==> src/rtl/riscv_branch_pkg.sv <==
// riscv_branch_pkg: shared FSM states, 2-bit counter encodings and PC step for branch control
package riscv_branch_pkg;
  typedef enum logic {RUN, RECOVER} state_t;
  localparam logic [1:0] SNT = 2'd0;
  localparam logic [1:0] WNT = 2'd1;
  localparam logic [1:0] WT = 2'd2;
  localparam logic [1:0] ST = 2'd3;
  localparam logic [1:0] CTR_RESET = WNT;
  localparam int PC_INC = 4;
  function automatic logic [1:0] ctr_next(input logic [1:0] c, input logic taken);
    return taken ? (c == ST ? ST : c + 2'd1) : (c == SNT ? SNT : c - 2'd1);
  endfunction
endpackage

==> src/rtl/branch_bht.sv <==
// branch_bht: 2-bit saturating-counter history table, combinational read and clocked update
module branch_bht
  import riscv_branch_pkg::*;
#(
  parameter int ENTRIES = 16,
  parameter int IDX_W = $clog2(ENTRIES)
) (
  input  logic             clk,
  input  logic             rst_n,
  input  logic [IDX_W-1:0] rd_idx,
  output logic             rd_pred,
  input  logic             upd_en,
  input  logic [IDX_W-1:0] upd_idx,
  input  logic             upd_taken
);
  logic [1:0] ctr [ENTRIES];
  assign rd_pred = ctr[rd_idx][1];
  // counters reset to weakly not-taken; a same-cycle read sees the pre-update value
  always_ff @(posedge clk or negedge rst_n)
    if (!rst_n) for (int i = 0; i < ENTRIES; i++) ctr[i] <= CTR_RESET;
    else if (upd_en) ctr[upd_idx] <= ctr_next(ctr[upd_idx], upd_taken);
endmodule

==> src/rtl/branch_redirect_ctrl.sv <==
// branch_redirect_ctrl: branch prediction, mispredict recovery and counters; BRANCH_BHT_EN enables the history table
module branch_redirect_ctrl
  import riscv_branch_pkg::*;
#(
  parameter int XLEN = 32,
  parameter int BHT_ENTRIES = 16,
  parameter int IDX_W = $clog2(BHT_ENTRIES)
) (
  input  logic            clk,
  input  logic            rst_n,
  input  logic            stall,
  input  logic            id_valid,
  input  logic            id_is_branch,
  input  logic [XLEN-1:0] id_pc,
  input  logic [XLEN-1:0] id_target,
  output logic            id_pred_taken,
  input  logic            ex_valid,
  input  logic            ex_is_branch,
  input  logic            ex_decision,
  input  logic            ex_pred_taken,
  input  logic [XLEN-1:0] ex_pc,
  input  logic [XLEN-1:0] ex_target,
  output logic            pc_redirect,
  output logic [XLEN-1:0] pc_redirect_target,
  output logic            flush_if_id,
  output logic            flush_id_ex,
  output logic            flush_ex_mem,
  output logic [31:0]     br_count,
  output logic [31:0]     mispred_count
);
  state_t state, state_nx;
  logic [XLEN-1:0] fix_pc;
  logic accept, mispred, rec, id_redir, bht_pred, unused_ok;
  assign accept = ex_valid & ex_is_branch & !stall & (state == RUN);
`ifdef BRANCH_BHT_EN
  branch_bht #(.ENTRIES(BHT_ENTRIES), .IDX_W(IDX_W)) u_bht (
    .clk       (clk),
    .rst_n     (rst_n),
    .rd_idx    (id_pc[IDX_W+1:2]),
    .rd_pred   (bht_pred),
    .upd_en    (accept),
    .upd_idx   (ex_pc[IDX_W+1:2]),
    .upd_taken (ex_decision)
  );
  assign mispred = accept & (ex_decision != ex_pred_taken);
`else
  assign bht_pred = 1'b0;
  assign mispred = accept & ex_decision;
`endif
  assign unused_ok = ^{id_pc, ex_pc, ex_pred_taken};
  // state, registered recovery PC and performance counters
  always_ff @(posedge clk or negedge rst_n)
    if (!rst_n) begin
      state <= RUN;
      fix_pc <= '0;
      br_count <= '0;
      mispred_count <= '0;
    end else begin
      state <= state_nx;
      if (mispred) fix_pc <= ex_decision ? ex_target : ex_pc + XLEN'(PC_INC);
      br_count <= br_count + 32'(accept);
      mispred_count <= mispred_count + 32'(mispred);
    end
  // next state plus redirect/flush outputs; recovery outranks an ID redirect
  always_comb begin
    state_nx = mispred ? RECOVER : RUN;
    rec = state == RECOVER;
    id_pred_taken = !rec & bht_pred;
    id_redir = !rec & id_valid & id_is_branch & id_pred_taken & !stall;
    pc_redirect = rec | id_redir;
    pc_redirect_target = rec ? fix_pc : id_redir ? id_target : '0;
    flush_if_id = rec | id_redir;
    flush_id_ex = rec;
    flush_ex_mem = rec;
  end
endmodule

==> config.mk <==
export PLATFORM = ihp-sg13g2
export DESIGN_NAME = branch_redirect_ctrl
export DESIGN_NICKNAME = d
export VERILOG_FILES = /design/src/rtl/riscv_branch_pkg.sv /design/src/rtl/branch_bht.sv /design/src/rtl/branch_redirect_ctrl.sv
export SDC_FILE = /design/constraint.sdc
export NUM_CORES = 1
export LEC_CHECK = 0
export ABC_CLOCK_PERIOD_IN_PS = 1300
export BUFFER_PORTS_ARGS = -buffer_cell sg13g2_buf_2
export CORE_ASPECT_RATIO = 1.1
export CORE_MARGIN = 25
export CORE_UTILIZATION = 48
export CTS_CLUSTER_DIAMETER = 100
export DETAILED_ROUTE_END_ITERATION = 12
export PLACE_DENSITY = 0.91
export SETUP_SLACK_MARGIN = 0.2
export SKIP_LAST_GASP = 1
export SYNTH_ARGS = -nofsm -noshare
export SYNTH_HDL_FRONTEND = slang
export SYNTH_SLANG_ARGS = --single-unit
export TNS_END_PERCENT = 10
==> constraint.sdc <==
create_clock -name clk -period 1.3 [get_ports clk]
set_input_delay 0.26 -clock clk [delete_from_list [all_inputs] [get_ports clk]]
set_output_delay 0.26 -clock clk [all_outputs]
set_load 0.1 [all_outputs]
==> impl_results.md, run 1 <==
- Outcome: finished with violations
- Failing checks: max-fanout violations
- Worst Setup End Kind: primary output
- Vias in the first global route: 3640
- CTS Hold Bufs: 0
- Mapped Area: 8220 um^2
- Sw power: 1620 uW
- H-tree depth: 4
- Setup crit start kind: flip-flop
- DRC errors left: 0
- Total grt overflow: 0
- Synth Register Bits: 97
- Starting DRC count in detailed routing: 228
- Static Leak: 0.438 uW
- CTS clock-pin slew for the worst setup and hold paths: 30 ps
- Crit-path cells: buf_8 > and2_1 > buf_2
- Endpoints failing setup: 0
- Post-synthesis cell count: 382
- Crit path time final: 1260 ps
- Initial core utilization: 50.0%
- Yosys top cell area share: 57.8%
- Internal reg-to-reg setup slack: 70 ps
- IO buf count: 137
- Max-fanout violation count: 1
- # Taps: 0
- Final number of hold-violating endpoints: 0
- Max Clk Rate: 791 MHz
- RSZ-0062 raised after global routing: true
- Critical Path Max Stage Delay: 240 ps
- Worst Hold Class: in2reg
- Syn. warnings: 1
- Internal: 5750 uW
- ANT cells: 0
- Worst Path Buf+Inv: 2
- TritonCTS clock tree: built
- Area Growth Syn to Fin: 34.9%
- Antenna violations before repair: 0
- PwrDens: 665 nW/um^2
- Wire length of the first global-routing pass: 27600 um
- Syn_nets: 519
- Area leader, netlist: dfrbpq_1
- Hold_sp: ex_target[1]
- Crit path max fanout: 5
- Total GRT Usage: 7.43%
- Die width: 175 um
- Worst setup path class: reg2out
- Worst skew pair latency: 340 ps
- Most common cell after layout, fill and taps aside: buf_2
- Min setup slack post-route: 35.2 ps
- Peak supply drop: 0.0140 V
- Pin count of the biggest net entering global routing: 17
- Final Skew: 4.44 ps
- Max-cap violation count: 0
- Power, Total: 7370 uW
- Dpl ws: 9.53 ps
- Share of the yosys chip area belonging to registers: 57.8%
- Clk pwr share: 23.3%
- Launch point of the worst path: flush_ex_mem
- Final Max Slew Viols: 0
- Synth Area per Inst: 21.5 um^2
- Most frequent cells in the layout: buf_2, dfrbpq_2, dfrbpq_1, buf_1, buf_8
- CTS Root Buffer Type: buf_4
- RR Startpoint: mispred_count[7]
- Cell variety after synth: 25
- Total number of vias: 3616
- Data arrival, critical path: 1000 ps
- CP delay by family, top: buffers and inverters
- Nets: 733
- Logic pwr share: 13.9%
- Worst rel slew slack: 89.6%
- Pre-antenna DRT Iters: 4
- Die area: 32700 um^2
- Critical Path RT: 1040 ps
- Number of CTS-inserted buffers: 17
- Critical path's slowest cell: dfrbpq_2
- RD Place Congestion: 0.579
- CTS Buffer Depth: 2
- Post-DRT Antenna Nets: 0
- Num rows: 35
- Area of the core: 16400 um^2
- I/O pin count: 238
- Period utilisation layout: 97.3%
- Share of layout cells above drive strength 1: 43.7%
- Die H: 187 um
- CTS sink count: 97
- Overall routed net length: 18800 um
- Sw Ratio: 21.9%
- Hpwl dp: 13900 um
- Via/cell ratio: 5.94
- Synth top area cells: dfrbpq_1, mux2_1, xnor2_1, xor2_1, and2_1
- Actual slew at the worst max-slew pin: 260 ps
- Drt wl/cell: 30.9 um
- Reg power frac: 62.8%
-- kinds of logic after synthesis --
group,share of synthesized area [%]
flip-flops,57.8
buffers and inverters,3.75
AND/OR/NAND/NOR,20.0
multiplexers,7.06
XOR/XNOR,11.3
other,0.0883
-- timing repair --
item,CTS,global route
endpoints found under the setup margin,99,146
gates resized for setup,64,21
hold endpoints to repair,0,0
setup buffers,5,24
pin swaps,3,18
-- worst reg2reg max path: cells and delay by family (launching register included) --
kind | cells | stage delay, ps
buf+inv | 2 | 190
simple gates | 3 | 580
xor+xnor | 1 | 140
flops | 1 | 190
-- cell usage after synthesis --
master / count
and3_1: 7
or2_1: 1
nor3_1: 8
nand3_1: 21
buf_4: 6
and2_1: 40
nor2_2: 1
and3_2: 1
xnor2_1: 37
nor2_1: 3
nor4_1: 11
nor4_2: 10
buf_1: 13
nor3_2: 1
inv_1: 8
tielo: 1
dfrbpq_1: 97
and4_1: 9
buf_8: 2
nand2_1: 20
buf_2: 4
or4_1: 1
nand4_1: 21
xor2_1: 27
mux2_1: 32
-- metal layers --
metal   vias up  routed length (um)  global-route usage [%]
Metal1     1835                   -                       -
Metal5        -                   4                       0
Metal3       92                7760                    10.9
Metal2     1687               10600                    19.7
Metal4        2                 423                  0.0668
-- worst paths after layout --
kind | endpoint | depth (start not counted)
hold / removal | fix_pc[1] | 2
max in group asynchronous | fix_pc[2] | 3
setup / recovery | pc_redirect_target[31] | 3
setup reg to reg | mispred_count[30] | 6
hold reg to reg | mispred_count[31] | 1
min in group asynchronous | br_count[27] | 1
-- state kept, by name, indices dropped and copies added (netlist names) --
| signal | flops |
|---|---|
| flush_ex_mem | 1 |
| br_count | 32 |
| fix_pc | 32 |
| mispred_count | 32 |
-- area by class of cell --
type	instances	area (um^2)
multi-input combinational	251	3230
sequential	97	4840
fill	717	5360
timing repair buffer	220	2490
tie	1	7.26
clock inverter	15	81.6
inverter	8	43.5
clock buffer	17	392
-- power groups by stage --
stage / combinational, uW / clock [uW] / sequential (uW)
after global placement: 961 / 0 / 4650
final: 1030 / 1710 / 4630
after detailed placement: 986 / 0 / 4660
after CTS: 1020 / 1750 / 4620
after global routing: 1070 / 1870 / 4650
after floorplan: 305 / 0 / 5020
-- metrics by stage --
step	instance area, um^2	TNS [ps]	std cells	hold slack, ps	utilization [%]
5_1_grt	11100	-21.5	609	74.7	67.4
6_report	11100	0	609	114	67.4
3_5_place_dp	9820	0	548	272	59.7
4_1_cts	10800	0	585	90.6	65.6
3_3_place_gp	9820	0	548	266	59.7
2_1_floorplan	8360	-59.5	382	298	-
Power figures use the tool's default switching activity.
==> run 2, diff against run 1 <==
--- a/config.mk
+++ b/config.mk
@@ -7,7 +7,7 @@
 export LEC_CHECK = 0
 export ABC_CLOCK_PERIOD_IN_PS = 1300
 export BUFFER_PORTS_ARGS = -buffer_cell sg13g2_buf_2
-export CORE_ASPECT_RATIO = 1.1
+export CORE_ASPECT_RATIO = 1.5
 export CORE_MARGIN = 25
 export CORE_UTILIZATION = 48
 export CTS_CLUSTER_DIAMETER = 100
==> run 2 against run 1 <==
Against the previous run: the flow still finishes with violations (max-fanout violations); critical path depth increased by 2; die area increased by 0.78%; sequential share of layout area decreased by 2.9 points; first-iteration DRC count decreased by 20%; setup slack improved by 40 ps; flip-flop and latch count unchanged; non-clock buffer count decreased by 9; clock skew about the same; combinational power about the same; critical endpoint is now mispred_count[22].
==> impl_results.md, run 2 (same netlist as run 1, synthesis figures left out) <==
- Placed Area: 10300 um^2 (was 9820 um^2)
- CTS Root Buffer Type: buf_8 (was buf_4)
- Logic pwr share: 12.5% (was 13.9%)
- Worst Hold Class: in2reg (unchanged)
- Period utilisation layout: 94.2% (was 97.3%)
- Most common cell after layout, fill and taps aside: buf_2 (unchanged)
- Biggest regs: br_count: 32 flops, fix_pc: 32 flops, mispred_count: 32 flops (unchanged)
- CTS Buffer Depth: 2 (unchanged)
- Post-route cell area: 11900 um^2 (was 11100 um^2)
- Endpoints failing setup: 0 (unchanged)
- CTS sink count: 97 (unchanged)
- Starting DRC count in detailed routing: 183 (was 228)
- Most frequent cells in the layout: buf_2, dfrbpq_2, dfrbpq_1, buf_1, xnor2_1 (was buf_2, dfrbpq_2, dfrbpq_1, buf_1, buf_8)
- Post-layout util: 70.4% (was 67.4%)
- H-tree depth: 4 (unchanged)
- PwrDens: 712 nW/um^2 (was 665 nW/um^2)
- Die H: 210 um (was 187 um)
- Wire length of the first global-routing pass: 28000 um (was 27600 um)
- Vias in the first global route: 3594 (was 3640)
- Metal4 wire length: 483 um (was 423 um)
- ANT cells: 0 (unchanged)
- Die area: 33000 um^2 (was 32700 um^2)
- Metal3 usage: 11.5% (was 10.9%)
- Sw power: 1760 uW (was 1620 uW)
- Peak supply drop: 0.0169 V (was 0.0140 V)
- Drt wl/cell: 32.0 um (was 30.9 um)
- RSZ-0062 raised after global routing: true (unchanged)
- Reg power frac: 54.9% (was 62.8%)
- Total GRT Usage: 7.79% (was 7.43%)
- Launch point of the worst path: mispred_count[8] (was flush_ex_mem)
- Nets: 724 (was 733)
- DRC errors left: 0 (unchanged)
- Worst rel slew slack: 90.2% (was 89.6%)
- # Taps: 0 (unchanged)
- Pre-antenna DRT Iters: 4 (unchanged)
- Final Skew: 4.51 ps (was 4.44 ps)
- I/O pin count: 238 (unchanged)
- Area of the core: 16800 um^2 (was 16400 um^2)
- Clk pwr share: 32.7% (was 23.3%)
- Worst skew pair latency: 290 ps (was 340 ps)
- Grt Metal2 use: 20.4% (was 19.7%)
- Pin count of the biggest net entering global routing: 17 (unchanged)
- Post-DRT Antenna Nets: 0 (unchanged)
- Crit path time final: 1230 ps (was 1260 ps)
- TritonCTS clock tree: built (unchanged)
- Static Leak: 0.448 uW (was 0.438 uW)
- Via/cell ratio: 5.95 (was 5.94)
- Overall routed net length: 19200 um (was 18800 um)
- Antenna violations before repair: 0 (unchanged)
- Actual slew at the worst max-slew pin: 246 ps (was 260 ps)
- Metal3 WL: 7950 um (was 7760 um)
- Data arrival, critical path: 1380 ps (was 1000 ps)
- RR Startpoint: mispred_count[8] (was mispred_count[7])
- Total grt overflow: 0 (unchanged)
- Sw Ratio: 20.8% (was 21.9%)
- Internal reg-to-reg setup slack: 70 ps (about the same)
- Initial core utilization: 48.8% (was 50.0%)
- Outcome: finished with violations (unchanged)
- Dpl ws: 12.8 ps (was 9.53 ps)
- Final number of hold-violating endpoints: 0 (unchanged)
- Total number of vias: 3568 (was 3616)
- Worst r2r path cells: 5 (was 6)
- Reg2reg end: mispred_count[22] (was mispred_count[30])
- Max-cap violation count: 0 (unchanged)
- Crit path max fanout: 8 (was 5)
- Worst Setup End Kind: flip-flop (was primary output)
- Hpwl dp: 14500 um (was 13900 um)
- Max-fanout violation count: 1 (unchanged)
- Max Clk Rate: 816 MHz (was 791 MHz)
- Die width: 157 um (was 175 um)
- Critical Path RT: 1460 ps (was 1040 ps)
- Failing checks: max-fanout violations (unchanged)
- Share of layout cells above drive strength 1: 45.7% (was 43.7%)
- Min setup slack post-route: 74.8 ps (was 35.2 ps)
- Area Growth Syn to Fin: 44.3% (was 34.9%)
- Metal2 Routed Length: 10800 um (was 10600 um)
- Setup crit start kind: flip-flop (unchanged)
- Total negative slack: 0 ps (unchanged)
- Fin Hold WS: 154 ps (was 114 ps)
- Crit path capture: mispred_count[22] (was pc_redirect_target[31])
- Number of CTS-inserted buffers: 17 (unchanged)
- IO buf count: 137 (unchanged)
- Grt peak-use layer: Metal2 (unchanged)
- CTS clock-pin slew for the worst setup and hold paths: 30 ps (about the same)
- Internal: 6690 uW (was 5750 uW)
- Metal4 Usage GRT: 0.0953% (was 0.0668%)
- Num rows: 42 (was 35)
- Worst setup path class: reg2reg (was reg2out)
- Final Max Slew Viols: 0 (unchanged)
- RD Place Congestion: 0.586 (was 0.579)
-- run 2: worst min-delay path by stage --
stage / from / endpoint / slack, ps / cells after the start
3_3_place_gp: br_count[31] / br_count[31] / 270 / 1
6_report: ex_target[19] / fix_pc[19] / 150 / 2
5_1_grt: ex_target[19] / fix_pc[19] / 110 / 2
3_5_place_dp: br_count[31] / br_count[31] / 270 / 1
2_1_floorplan: fix_pc[23] / fix_pc[23] / 300 / 1
4_1_cts: ex_target[9] / fix_pc[9] / 140 / 2
-- run 2: critical path: stages (launching register included) --
cell and delay (ps):
dfrbpq_2 190, nand4_1 150, or4_1 290, buf_8 120, nor4_2 190, xor2_1 160
-- run 2: per-stage QoR --
step | cells | total power [uW]
finish | 600 | 8450
floorplan | 382 | 5330
CTS | 580 | 8480
global route | 600 | 8710
global placement | 547 | 5640
detailed placement | 547 | 5680
-- run 2: repair_timing --
item                                    in CTS  in global routing
resized for setup                           63                 25
pin swaps                                    4                 14
hold buffers                                 0                  0
setup buffers                                1                 20
endpoints found under the setup margin      68                111
-- run 2: final cells by class --
type	instances	area, um^2
Inverter	8	43.5
Tie cell	1	7.26
Multi-Input combinational cell	251	3260
Fill cell	657	4980
Clock inverter	15	81.6
Clock buffer	17	749
Timing Repair Buffer	211	2880
Sequential cell	97	4840
-- run 2: power groups by stage --
stage               Combinational [uW]  Clock (uW)  Sequential [uW]
CTS                               1040        2800             4640
floorplan                          305           0             5020
finish                            1050        2760             4640
global route                      1100        2940             4670
global placement                   986           0             4650
detailed placement                1010           0             4670
-- run 2: per-layer routing --
layer	part of all wire [%]	vias up
Metal2	56	1664
Metal1	-	1827
Metal3	41	77
Metal5	0	-
Metal4	2.5	0
==> run 3, diff against run 2 <==
--- a/config.mk
+++ b/config.mk
@@ -8,7 +8,6 @@
 export ABC_CLOCK_PERIOD_IN_PS = 1300
 export BUFFER_PORTS_ARGS = -buffer_cell sg13g2_buf_2
 export CORE_ASPECT_RATIO = 1.5
-export CORE_MARGIN = 25
 export CORE_UTILIZATION = 48
 export CTS_CLUSTER_DIAMETER = 100
 export DETAILED_ROUTE_END_ITERATION = 12
==> run 3 against run 2 <==
Against the previous run: combinational power decreased by 5%; flip-flop and latch count unchanged; largest cell class unchanged; design area decreased by 5.9%; final cell count decreased by 2.3%; register-to-register slack improved by 20 ps; utilization decreased by 4.5 points; total power decreased by 0.42%; via count decreased by 2.4%; fmax increased by 0.43%; global-route usage increased by 0.53 points; the flow still finishes with violations (max-fanout violations); sequential share of layout area increased by 2.6 points; critical endpoint is now pc_redirect_target[24]; clock skew increased by 13 ps.
==> impl_results.md, run 3 (same netlist as run 1, synthesis figures left out) <==
- Outcome: finished with violations (unchanged)
- Failing checks: max-fanout violations (unchanged)
- RSZ-0062 raised after global routing: true (unchanged)
- CTS sink count: 97 (unchanged)
- Actual slew at the worst max-slew pin: 287 ps (was 246 ps)
- Num rows: 42 (unchanged)
- Total number of vias: 3482 (was 3568)
- Power, Total: 8410 uW (was 8450 uW)
- Via/cell ratio: 5.94 (was 5.95)
- Overall routed net length: 16900 um (was 19200 um)
- DRC errors left: 0 (unchanged)
- CTS Buffer Depth: 2 (unchanged)
- Internal: 6660 uW (was 6690 uW)
- Sw Ratio: 20.8% (about the same)
- Most common cell after layout, fill and taps aside: buf_2 (unchanged)
- Setup crit start kind: flip-flop (unchanged)
- Data arrival, critical path: 960 ps (was 1380 ps)
- CTS clock-pin slew for the worst setup and hold paths: 30 ps (about the same)
- Total negative slack: 0 ps (unchanged)
- PwrDens: 754 nW/um^2 (was 712 nW/um^2)
- Share of layout cells above drive strength 1: 42.0% (was 45.7%)
- Pre-antenna DRT Iters: 4 (unchanged)
- Area of the core: 16900 um^2 (was 16800 um^2)
- IO buf count: 137 (unchanged)
- Die area: 27700 um^2 (was 33000 um^2)
- H-tree depth: 4 (unchanged)
- Critical path's slowest cell: dfrbpq_2 (was or4_1)
- CP delay by family, top: buffers and inverters (was simple AND/OR/NAND/NOR gates)
- Nets: 710 (was 724)
- Max-fanout violation count: 1 (unchanged)
- Antenna violations before repair: 0 (unchanged)
- Final Skew: 17.4 ps (was 4.51 ps)
- Critical Path Max Stage Delay: 210 ps (was 290 ps)
- Internal reg-to-reg setup slack: 90 ps (was 70 ps)
- Placed Area: 9800 um^2 (was 10300 um^2)
- Critical Path RT: 1040 ps (was 1460 ps)
- Most frequent cells in the layout: buf_2, dfrbpq_2, dfrbpq_1, xnor2_1, buf_1 (was buf_2, dfrbpq_2, dfrbpq_1, buf_1, xnor2_1)
- Max-cap violation count: 0 (unchanged)
- I/O pin count: 238 (unchanged)
- Endpoints failing setup: 0 (unchanged)
- Fillers: 751 (was 657)
- Area Growth Syn to Fin: 35.8% (was 44.3%)
- Sw power: 1750 uW (was 1760 uW)
- Biggest regs: br_count: 32 flops, fix_pc: 32 flops, mispred_count: 32 flops (unchanged)
- Worst Setup End Kind: primary output (was flip-flop)
- Max Clk Rate: 820 MHz (was 816 MHz)
- Worst Hold Class: in2reg (unchanged)
- Post-route cell area: 11200 um^2 (was 11900 um^2)
- Hpwl dp: 12700 um (was 14500 um)
- Crit path time final: 1220 ps (was 1230 ps)
- RD Place Congestion: 0.563 (was 0.586)
- Peak supply drop: 0.0117 V (was 0.0169 V)
- Pin count of the biggest net entering global routing: 17 (unchanged)
- Crit path max fanout: 8 (unchanged)
- Worst rel slew slack: 88.6% (was 90.2%)
- Worst skew pair latency: 300 ps (was 290 ps)
- Logic pwr share: 11.9% (was 12.5%)
- Worst Path Buf+Inv: 4 (was 1)
- Worst r2r path cells: 5 (unchanged)
- Reg2reg end: br_count[22] (was mispred_count[22])
- CTS Hold Bufs: 0 (unchanged)
- Total GRT Usage: 8.32% (was 7.79%)
- Worst setup path class: reg2out (was reg2reg)
- # Taps: 0 (unchanged)
- RR Startpoint: br_count[8] (was mispred_count[8])
- Die width: 142 um (was 157 um)
- Final number of hold-violating endpoints: 0 (unchanged)
- Vias in the first global route: 3664 (was 3594)
- Post-DRT Antenna Nets: 0 (unchanged)
- Worst hold path cell count: 2 (unchanged)
- Period utilisation layout: 93.8% (was 94.2%)
- ANT cells: 0 (unchanged)
- Initial core utilization: 48.6% (was 48.8%)
- TritonCTS clock tree: built (unchanged)
- Static Leak: 0.467 uW (was 0.448 uW)
- Wire length of the first global-routing pass: 26100 um (was 28000 um)
- Reg power frac: 55.2% (was 54.9%)
- CTS Root Buffer Type: buf_8 (unchanged)
- Drt wl/cell: 28.9 um (was 32.0 um)
- Clk pwr share: 32.9% (was 32.7%)
- Hold_sp: ex_target[18] (was ex_target[19])
- Fin Hold WS: 151 ps (was 154 ps)
- Final Max Slew Viols: 0 (unchanged)
- Crit-path cells: buf_8 > buf_16 > buf_16 > and2_1 > buf_8 (was nand4_1 > or4_1 > buf_8 > nor4_2 > xor2_1)
- Starting DRC count in detailed routing: 213 (was 183)
- Number of CTS-inserted buffers: 17 (unchanged)
- Die H: 195 um (was 210 um)
- Total grt overflow: 0 (unchanged)
- Worst-case hold path end point: fix_pc[18] (was fix_pc[19])
-- run 3: cell types whose count changed in the layout (fill, tap and decap cells not counted), moves of 4 or more --
cell,before,now
and2_1,25,36
and2_2,15,4
buf_1,42,37
buf_16,32,18
buf_4,12,16
nor4_1,5,9
nor4_2,16,12
-- run 3: final cells by class --
| cell class | count | area, um^2 | area share [%] |
|---|---|---|---|
| clock inverters | 15 | 81.6 | 0.731 |
| inverters | 8 | 43.5 | 0.390 |
| clock buffers | 17 | 749 | 6.71 |
| multi-input cells | 251 | 3180 | 28.5 |
| flip-flops and latches | 97 | 4840 | 43.4 |
| repair buffers | 197 | 2260 | 20.2 |
| tie cells | 1 | 7.26 | 0.0650 |
-- run 3: repair_timing --
| item | 4_1_cts | 5_1_grt |
|---|---|---|
| pin swaps | 1 | 1 |
| setup buffers | 2 | 0 |
| resized for setup | 61 | 12 |
| hold endpoints to repair | 0 | 0 |
| endpoints found under the setup margin | 75 | 110 |
-- run 3: per-stage QoR --
step,instances,worst slack (ps),utilization [%]
after global placement,552,41.5,57.9
after CTS,586,70.6,65.6
after detailed placement,552,-8.35,57.9
after global routing,586,-29.8,66.0
final,586,80.0,66.0
after floorplan,382,-20.2,-
-- run 3: worst max path at each step --
stage / start / end / slack, ps / cells past startpoint
after floorplan: mispred_count[4] / mispred_count[28] / -20 / 7
after global placement: stall / br_count[10] / 40 / 7
after detailed placement: stall / br_count[10] / -8 / 7
after CTS: flush_ex_mem / pc_redirect_target[3] / 70 / 4
after global routing: flush_ex_mem / pc_redirect_target[24] / -30 / 5
final: flush_ex_mem / pc_redirect_target[24] / 80 / 5
-- run 3: worst reg2reg max path, stage by stage (launching register included) --
cell	delay, ps
dfrbpq_2	200
and4_1	230
nand3_1	160
buf_1	180
nor3_1	180
xor2_1	140
-- run 3: layer usage --
metal,global-route usage (%),wire [um]
Metal5,0,0
Metal4,0.274,379
Metal3,11.5,6700
Metal2,22.6,9830
-- run 3: power by group through the flow --
stage / clock network, uW / logic (uW) / registers, uW
final: 2770 / 998 / 4640
after global routing: 2950 / 1040 / 4680
after CTS: 2810 / 987 / 4640
after detailed placement: 0 / 950 / 4670
after global placement: 0 / 933 / 4650
after floorplan: 0 / 305 / 5020
